===== config.mk =====
export PLATFORM = ihp-sg13g2
export DESIGN_NAME = itlb_ctrl
export DESIGN_NICKNAME = d
export VERILOG_FILES = /design/src/rtl/itlb_ctrl.sv
export SDC_FILE = /design/constraint.sdc
export NUM_CORES = 1
export LEC_CHECK = 0
export BUFFER_PORTS_ARGS = -buffer_cell sg13g2_buf_4
export CAP_MARGIN = 20
export CORE_MARGIN = 20
export CORE_UTILIZATION = 40
export CTS_CLUSTER_SIZE = 6
export DETAILED_ROUTE_END_ITERATION = 16
export PLACE_DENSITY_LB_ADDON = 0.08
export SYNTH_ARGS = -nofsm -noshare
export SYNTH_HDL_FRONTEND = slang
export SYNTH_SLANG_ARGS = --single-unit

===== constraint.sdc =====
create_clock -name clk_i -period 1.4 [get_ports clk_i]
set_input_delay 0.07 -clock clk_i [delete_from_list [all_inputs] [get_ports clk_i]]
set_output_delay 0.07 -clock clk_i [all_outputs]
set_load 0.1 [all_outputs]

===== src/rtl/itlb_ctrl.sv =====
// ITLB control stage: tag/valid storage, lookup match, page-table-walk handshake
// and victim fill into the external entry array.
`ifndef MXLEN
`define MXLEN 64
`endif

module itlb_ctrl #(
  parameter int unsigned ENTRIES = 8,
  parameter int unsigned VPN_W   = 27,
  parameter int unsigned PTE_W   = `MXLEN
) (
  input  logic               clk_i,
  input  logic               rstn_i,
  input  logic               flush_i,
  input  logic               lookup_valid_i,
  input  logic [VPN_W-1:0]   lookup_vpn_i,
  output logic               lookup_ready_o,
  output logic               resp_valid_o,
  output logic               resp_hit_o,
  output logic               resp_fault_o,
  output logic [PTE_W-1:0]   resp_pte_o,
  output logic               ptw_req_valid_o,
  input  logic               ptw_req_ready_i,
  output logic [VPN_W-1:0]   ptw_req_vpn_o,
  input  logic               ptw_resp_valid_i,
  input  logic [PTE_W-1:0]   ptw_resp_pte_i,
  input  logic               ptw_resp_fault_i,
  output logic [ENTRIES-1:0] entry_rd_en_o,
  output logic [ENTRIES-1:0] entry_wr_en_o,
  output logic [PTE_W-1:0]   entry_wr_pte_o,
  input  logic [PTE_W-1:0]   entry_rd_pte_i
);

  localparam int unsigned IDX_W = (ENTRIES > 1) ? $clog2(ENTRIES) : 1;

  typedef enum logic [2:0] {IDLE, RESP, REQ, WAIT, FILL} state_e;

  state_e             state_q, state_d, st_c;
  logic [ENTRIES-1:0] valid_q, valid_d;
  logic [VPN_W-1:0]   tag_q [ENTRIES];
  logic [VPN_W-1:0]   vpn_q, vpn_d;
  logic [ENTRIES-1:0] rd_sel_q, rd_sel_d;
  logic [PTE_W-1:0]   pte_q, pte_d;
  logic               fault_q, fault_d;
  logic               walked_q, walked_d;
  logic               flush_pend_q, flush_pend_d;
  logic [IDX_W-1:0]   ptr_q, ptr_d;

  logic [ENTRIES-1:0] hit_vec_c;
  logic [ENTRIES-1:0] victim_oh_c;
  logic [IDX_W-1:0]   victim_idx_c;
  logic               fill_we_c;

  // While reset is held, outputs look like IDLE regardless of the stale state.
  assign st_c = rstn_i ? state_q : IDLE;

  // Tag match; a flush in the acceptance cycle forces a miss.
  always_comb begin
    hit_vec_c = '0;
    for (int i = 0; i < int'(ENTRIES); i++) begin
      hit_vec_c[i] = valid_q[i] && (tag_q[i] == lookup_vpn_i) && !flush_i;
    end
  end

  // Victim: lowest-index invalid entry, else the round-robin pointer.
  always_comb begin
    victim_idx_c = ptr_q;
    for (int i = int'(ENTRIES) - 1; i >= 0; i--) begin
      if (!valid_q[i]) victim_idx_c = IDX_W'(i);
    end
    victim_oh_c = ENTRIES'(1) << victim_idx_c;
  end

  always_comb begin
    state_d         = state_q;
    valid_d         = valid_q;
    vpn_d           = vpn_q;
    rd_sel_d        = rd_sel_q;
    pte_d           = pte_q;
    fault_d         = fault_q;
    walked_d        = walked_q;
    flush_pend_d    = flush_pend_q;
    ptr_d           = ptr_q;
    fill_we_c       = 1'b0;
    lookup_ready_o  = 1'b0;
    resp_valid_o    = 1'b0;
    resp_hit_o      = 1'b0;
    resp_fault_o    = 1'b0;
    resp_pte_o      = '0;
    ptw_req_valid_o = 1'b0;
    ptw_req_vpn_o   = '0;
    entry_rd_en_o   = '0;
    entry_wr_en_o   = '0;
    entry_wr_pte_o  = '0;

    case (st_c)
      IDLE: begin
        lookup_ready_o = 1'b1;
        if (lookup_valid_i) begin
          vpn_d        = lookup_vpn_i;
          rd_sel_d     = hit_vec_c;
          fault_d      = 1'b0;
          flush_pend_d = 1'b0;
          if (|hit_vec_c) begin
            walked_d = 1'b0;
            state_d  = RESP;
          end else begin
            walked_d = 1'b1;
            state_d  = REQ;
          end
        end
      end
      RESP: begin
        entry_rd_en_o = rd_sel_q;
        resp_valid_o  = 1'b1;
        resp_hit_o    = !walked_q;
        resp_fault_o  = fault_q;
        // A suppressed fill leaves nothing to read back; return the captured PTE.
        if (fault_q)        resp_pte_o = '0;
        else if (|rd_sel_q) resp_pte_o = entry_rd_pte_i;
        else                resp_pte_o = pte_q;
        flush_pend_d = 1'b0;
        state_d      = IDLE;
      end
      REQ: begin
        ptw_req_valid_o = 1'b1;
        ptw_req_vpn_o   = vpn_q;
        if (ptw_req_ready_i) state_d = WAIT;
      end
      WAIT: begin
        if (ptw_resp_valid_i) begin
          if (ptw_resp_fault_i) begin
            fault_d  = 1'b1;
            pte_d    = '0;
            rd_sel_d = '0;
            state_d  = RESP;
          end else begin
            pte_d   = ptw_resp_pte_i;
            state_d = FILL;
          end
        end
      end
      FILL: begin
        fill_we_c = !flush_pend_q && !flush_i;
        if (fill_we_c) begin
          entry_wr_en_o  = victim_oh_c;
          entry_wr_pte_o = pte_q;
          valid_d        = valid_q | victim_oh_c;
          ptr_d          = ptr_q + IDX_W'(1);
          rd_sel_d       = victim_oh_c;
        end else begin
          rd_sel_d = '0;
        end
        state_d = RESP;
      end
      default: state_d = IDLE;
    endcase

    if (flush_i) begin
      valid_d = '0;
      if (st_c == REQ || st_c == WAIT || st_c == FILL) flush_pend_d = 1'b1;
    end
  end

  always_ff @(posedge clk_i) begin
    if (!rstn_i) begin
      state_q      <= IDLE;
      valid_q      <= '0;
      vpn_q        <= '0;
      rd_sel_q     <= '0;
      pte_q        <= '0;
      fault_q      <= 1'b0;
      walked_q     <= 1'b0;
      flush_pend_q <= 1'b0;
      ptr_q        <= '0;
    end else begin
      state_q      <= state_d;
      valid_q      <= valid_d;
      vpn_q        <= vpn_d;
      rd_sel_q     <= rd_sel_d;
      pte_q        <= pte_d;
      fault_q      <= fault_d;
      walked_q     <= walked_d;
      flush_pend_q <= flush_pend_d;
      ptr_q        <= ptr_d;
    end
  end

  // Tags are qualified by valid bits, so they need no reset.
  always_ff @(posedge clk_i) begin
    if (fill_we_c) tag_q[victim_idx_c] <= vpn_q;
  end

endmodule


==> summary.txt, run 1 <==
Status
  • Status: complete, but fails checks
  • Failing checks: negative setup slack

Detailed routing
  • Total wire length: 101000 um
  • Routed length on Metal2: 52500 um
  • Vias: 16500
  • Highest routed metal layer: Metal5
  • Metal4 wire len: 3130 um
  • Metal3 routed WL: 44800 um
  • Drt wl/cell: 34.7 um
  • DRC: 0
  • Via-per-instance ratio: 5.68
  • DRT Pass-1 Iters: 5
  • Remaining antenna violation count: 0
  • Initial drt markers: 827

Global routing
  • Vias in the first global route: 16600
  • Largest net degree at the start of global routing: 9
  • Grt total ovfl: 0
  • Gr usage total: 11.6%
  • Initial antenna violation count: 0
  • Global-route wire length before repair: 138000 um

Pwr
  • Max VDD drop: 25400 uV
  • Clock group share of total power: 36.9%
  • Sw Pwr: 5.39 mW
  • Flop pwr share: 48.7%
  • PwrDens: 502 nW/um2
  • Combinational share of power: 14.4%
  • Switching Fraction: 20.0%
  • Leakage: 2240 nW
  • Int Pwr: 21.6 mW
  • Overall Power: 27.0 mW

Logic synthesis
  • Ys flop type: dfrbpq_1
  • Largest cells by area after synthesis: dfrbpq_1 50%, mux2_1 12%, xnor2_1 8.5%
  • Most frequent cell after synthesis: dfrbpq_1
  • Top-area cell type share of the netlist area: 50.2%
  • Post-Syn Area: 32400 um2
  • Synth area leader: dfrbpq_1
  • Netlist cell types: 36
  • Synth Register Bits: 332
  • Avg Inst Size Synth: 17.7 um2
  • Register area share after synthesis: 50.2%
  • Yosys warnings: 1
  • Mapped Cells: 1829
  • Commonest cells post-synth: 332 x dfrbpq_1, 216 x mux2_1, 195 x nand2_1

Placement
  • Placed cells: 2625
  • Placed inst area: 41400 um2
  • # port buffers: 337
  • Pre-CTS setup slack: -0.273 ns
  • Detail Placement HPWL: 70700 um
  • GP Congestion: 0.633

Clock network
  • Worst skew pair latency: 0.29 ns
  • Clk slew on worst S/H paths: 0.02 ns
  • CTS tree: built
  • Clock Sink Count: 332
  • Clock buffer count from CTS: 65
  • CTS max path bufs: 3
  • Root buffer cell: buf_16
  • H-tree depth: 3

Finish
  • Post-route insts no fill: 2899
  • Nets: 3062
  • Antenna cells: 0
  • Area delta synth->final: 66.1%
  • Final instance area: 53800 um2
  • Layout cell share with drive strength beyond 1: 32.9%

Floorplan
  • FP Rows: 74
  • Die Ht: 325 um
  • Die Width: 325 um
  • Total die area: 105000 um2
  • # IOs: 338
  • Taps Inserted: 0
  • Core Area: 79500 um2
  • Initial Util: 40.8%

Timing
  • PnR worst setup slack: -0.151 ns
  • Max-fanout violation count: 0
  • Setup Viol. Count Final: 322
  • Final Skew: 0.0103 ns
  • Slew Viols, Final: 0
  • Clock period minus worst slack: 1.55 ns
  • Fmax: 645 MHz
  • Worst Max-Slew Pin Slew: 0.315 ns
  • Max-slew headroom: 87.4%
  • Final Hold Fails: 0
  • Unrepaired setup endpoints after global routing: yes
  • Final worst path period share: 111%

Worst setup path
  • Crit start category: register
  • Slowest stage delay, CP: 0.19 ns
  • Highest net fanout along the worst path: 7
  • Worst EP required: 1.56 ns
  • Worst setup path class: register to register
  • Crit-path cells: buf_2 -> nand3b_1 -> buf_1 -> a21oi_2 -> buf_1 -> or4_1 -> or3_1 -> buf_8 -> buf_8 -> buf_8 -> buf_16 -> buf_16 -> mux2_1
  • CP Capture Type: register
  • Worst path most repeated cell: buf_8
  • Worst path slowest cell: dfrbpq_2
  • WP data arrival: 1.71 ns

Run
  • Max-Cap Viols: 0

Min path
  • Worst Hold Class: input port to register
[stage by stage]
step           utilization [%]  hold slack (ns)  setup TNS (ns)
6_report                  67.7           0.0533          -23.33
5_1_grt                   67.7           0.0120          -57.25
4_1_cts                   63.4         0.000469          -10.84
3_5_place_dp              52.1            0.285           -2.63
3_3_place_gp              52.1            0.274           -1.51
2_1_floorplan                -            0.187           -8.79
[worst paths after layout]
check	start	end	slack, ns	cells after the start
min reg2reg	flush_pend_q$_SDFF_PN0_	flush_pend_q$_SDFF_PN0_	0.31	2
max	valid_q[6]$_SDFFE_PP0P_	tag_q[3][2]$_DFFE_PP_	-0.15	13
min	lookup_vpn_i[4]	vpn_q[4]$_SDFFE_PN0P_	0.05	3
max reg2reg	valid_q[6]$_SDFFE_PP0P_	tag_q[3][2]$_DFFE_PP_	-0.15	13
[placed cells by master, fill, tap and decap left out, drive strengths merged]
cell type	count
nor2	81
dlygate4sd3	77
nor2b	17
a21oi	180
and3	5
and2	110
nand3b	1
o21ai	18
mux2	216
xor2	30
nand2	196
xnor2	189
a21o	1
nand2b	10
and4	3
inv	83
nand3	16
a22oi	4
nor3	72
a221oi	2
or3	1
or2	1
or4	2
tiehi	332
buf	840
nand4	59
dfrbpq	332
nor4	21
[timing repair]
action	4_1_cts	5_1_grt
pin swaps	51	67
resized for setup	483	364
endpoints found under the hold margin	76	0
hold buffers	77	0
endpoints found under the setup margin	275	465
setup buffers	76	79
[power groups by stage]
stage | Clock, mW | Combinational [mW] | Sequential, mW
6_report | 9.97 | 3.89 | 13.2
3_3_place_gp | 0 | 2.52 | 13.2
4_1_cts | 10.0 | 3.37 | 13.2
3_5_place_dp | 0 | 2.55 | 13.2
2_1_floorplan | 0 | 1.51 | 13.2
5_1_grt | 10.4 | 4.09 | 13.2
[routing by layer]
metal | GRT usage (%) | vias to the layer above
Metal2 | 28.1 | 7882
Metal4 | 0.405 | 4
Metal1 | - | 8159
Metal5 | 0 | -
Metal3 | 19.0 | 408
[worst max-delay path, delay by kind of cell, from the launching register on]
family,cells,cell delay (ns)
buf+inv,8,0.66
simple gates,3,0.37
flops,1,0.19
mux,1,0.13
compound gates,1,0.07
[cell families after synthesis]
group | after synthesis | share of synthesized area, %
muxes | 216 | 12.1
xor gates and xnor gates | 219 | 9.81
buffers and inverters | 261 | 6.33
other | 1 | 0.0224
DFF | 332 | 50.2
and+or+nand+nor | 595 | 15.7
AOI/OAI and AO/OA | 205 | 5.82
[registers in the layout (all words and copies together), names as in the netlist]
register	cells
walked_q	1
vpn_q	27
tag_q	216
flush_pend_q	1
fault_q	1
ptr_q	3
valid_q	8
state_q	3
rd_sel_q	8
pte_q	64
[cell type report]
class | count | area, um2
fill | 3406 | 25700
sequential | 332 | 16300
timing repair buffer | 852 | 16200
multi-input combinational | 1235 | 15400
clock buffer | 65 | 2950
tie | 332 | 2410
inverter | 82 | 517
clock inverter | 1 | 10.9
Power figures use the tool's default switching activity.
==> inputs of run 2 (changes only) <==
ABC_AREA = 1   (was default)
==> summary.txt, run 2 <==
Status
  • Status: complete, but fails checks
  • Failing checks: negative setup slack

Global routing
  • Grt total ovfl: 0
  • Initial antenna violation count: 0
  • Vias in the first global route: 19500
  • Gr usage total: 13.1%
  • Global-route wire length before repair: 158000 um
  • Largest net degree at the start of global routing: 9

Timing
  • Clock period minus worst slack: 1.58 ns
  • Setup Viol. Count Final: 341
  • Final worst path period share: 113%
  • Max-fanout violation count: 0
  • Final Skew: 0.00512 ns
  • Max-slew headroom: 85.5%
  • Slew Viols, Final: 0
  • Fmax: 633 MHz
  • Final Hold Fails: 0
  • Worst Max-Slew Pin Slew: 0.364 ns
  • PnR worst setup slack: -0.180 ns
  • Unrepaired setup endpoints after global routing: yes

Logic synthesis
  • Most frequent cell after synthesis: nor2_1
  • Ys flop type: dfrbpq_1
  • Yosys warnings: 1
  • Commonest cells post-synth: 627 x nor2_1, 358 x nand2_1, 332 x dfrbpq_1
  • Post-Syn Area: 33200 um2
  • Avg Inst Size Synth: 14.0 um2
  • Mapped Cells: 2369
  • Top-area cell type share of the netlist area: 48.9%
  • Largest cells by area after synthesis: dfrbpq_1 49%, nor2_1 14%, nand2_1 7.8%
  • Register area share after synthesis: 48.9%
  • Synth area leader: dfrbpq_1
  • Synth Register Bits: 332
  • Netlist cell types: 27

Finish
  • Area delta synth->final: 66.2%
  • Nets: 3635
  • Number of flip-flops in the largest register: 216
  • Layout cell share with drive strength beyond 1: 33.4%
  • Final core occ: 67.7%
  • Post-route insts no fill: 3478
  • Fillers: 3771
  • Final instance area: 55300 um2
  • Antenna cells: 0
  • Most frequent cells in the layout: 441 x nor2_1, 332 x tiehi, 321 x dfrbpq_1, 303 x nand2_1, 260 x buf_8
  • Biggest regs: tag_q x216, pte_q x64, vpn_q x27
  • Reg with most FFs: tag_q
  • Most common cell after layout, fill and taps aside: nor2_1

Worst setup path
  • CP startpoint: state_q[0]$_SDFFE_PN0P_
  • Reg2reg start: state_q[0]$_SDFFE_PN0P_
  • Worst EP required: 1.55 ns
  • Slowest stage delay, CP: 0.18 ns
  • Worst path slowest cell: dfrbpq_2
  • WP data arrival: 1.73 ns
  • Reg2reg end: tag_q[1][17]$_DFFE_PP_
  • Highest net fanout along the worst path: 8
  • Worst path most repeated cell: buf_1
  • Worst setup path class: register to register
  • R2r worst-path depth: 15
  • Worst R2R Setup Slack: -0.18 ns
  • Crit-path cells: inv_2 -> a21oi_2 -> nor3_2 -> nand2b_1 -> buf_8 -> buf_8 -> nor2_1 -> nand3_1 -> buf_1 -> buf_1 -> buf_4 -> buf_16 -> buf_1 -> nand2_1 -> o21ai_1
  • Crit start category: register
  • CP Capture Type: register

Floorplan
  • Taps Inserted: 0
  • # IOs: 338
  • Initial Util: 40.7%
  • Total die area: 108000 um2
  • Die Width: 328 um
  • Core Area: 81600 um2
  • Die Ht: 328 um
  • FP Rows: 75

Clock network
  • Clk slew on worst S/H paths: 0.03 ns
  • Root buffer cell: buf_16
  • H-tree depth: 3
  • Clock buffer count from CTS: 65
  • Worst skew pair latency: 0.29 ns
  • CTS tree: built
  • CTS max path bufs: 3
  • Clock Sink Count: 332

Pwr
  • Max VDD drop: 11000 uV
  • PwrDens: 494 nW/um2
  • Leakage: 2250 nW

Placement
  • GP Congestion: 0.553
  • Pre-CTS setup slack: -0.0814 ns
  • Placed inst area: 43000 um2
  • Detail Placement HPWL: 84600 um
  • Placed cells: 3219
  • # port buffers: 337

Detailed routing
  • Drt wl/cell: 32.6 um
  • Via-per-instance ratio: 5.66
  • Initial drt markers: 1216
  • DRT Pass-1 Iters: 5
  • Vias: 19700
  • DRC: 0
  • Remaining antenna violation count: 0
  • Total wire length: 114000 um

Min path
  • Worst hold path depth: 3
  • Hold-critical path endpoint: vpn_q[11]$_SDFFE_PN0P_
  • Hold path startpoint: lookup_vpn_i[11]
  • Worst Hold Class: input port to register

Run
  • Max-Cap Viols: 0
==> run 2: changes by cell type in the layout (fill, tap and decap cells not counted), sizes merged, moves of 20 or more <==
cell,delta
xnor2,-153
a22oi,+61
a21oi,-31
nand2,+164
buf,+31
and2,-110
mux2,-216
o21ai,+196
nor2b,+82
inv,+95
nor2,+553
nor4,-20
nand4,-59
==> run 2: repair_timing <==
action                                 in CTS  in global routing
gates resized for setup                   586                329
setup endpoints to repair                 268                479
endpoints found under the hold margin      68                  0
pin swaps                                  87                 91
setup buffers                              90                 63
hold buffers                               68                  0
cloned                                      0                  0
==> run 2: area by class of cell <==
type / instances / area [um2] / area share [%]
timing repair buffer: 868 / 16500 / 29.8
inverter: 177 / 1070 / 1.94
clock inverter: 1 / 10.9 / 0.0197
multi-input combinational: 1697 / 16000 / 29.0
clock buffer: 71 / 2990 / 5.41
sequential: 332 / 16300 / 29.5
tie: 332 / 2410 / 4.36
==> run 2: power breakdown <==
group	total (mW)	switching (mW)	internal [mW]
clock	10.0	3.23	6.79
combinational	4.21	2.28	1.93
sequential	13.1	0.120	12.9
==> run 2: per-stage QoR <==
step | setup TNS [ns] | hold slack, ns | power, mW
6_report | -23.10 | 0.0547 | 27.3
3_3_place_gp | -0.492 | 0.261 | 15.8
3_5_place_dp | -1.97 | 0.265 | 15.8
4_1_cts | -16.10 | 0.00276 | 27.0
2_1_floorplan | -30.97 | 0.193 | 14.7
5_1_grt | -64.14 | 0.0245 | 27.9
==> run 2: worst max-delay path by stage <==
| stage | endpoint | slack [ns] |
|---|---|---|
| finish | tag_q[1][17]$_DFFE_PP_ | -0.18 |
| global route | entry_wr_en_o[4] | -0.27 |
| CTS | entry_wr_en_o[4] | -0.17 |
| detailed placement | tag_q[4][5]$_DFFE_PP_ | -0.08 |
| global placement | state_q[0]$_SDFFE_PN0P_ | -0.07 |
| floorplan | entry_rd_en_o[1] | -0.25 |
==> run 2: cells by family (layout without fill, tap and decap cells) <==
kind of cell,Yosys count,after routing,synth area share (%)
simple gates,1203,1203,27.6
flops,332,332,48.9
compound gates,428,428,12.1
xor+xnor,66,66,2.88
other cells,1,332,0.0218
buf+inv,339,1117,8.54
==> run 2: critical path, delay by kind of cell (launching register included) <==
kind,cells,cell delay [ns]
buf+inv,8,0.64
simple gates,5,0.50
flops,1,0.18
compound gates,2,0.11
==> run 2: routing by layer <==
metal   track usage [%]  wire, um  part of all wire, %
Metal3             20.5     48700                   43
Metal4            0.535      6480                  5.7
Metal5           0.0667       187                 0.16
Metal2             32.7     58200                   51
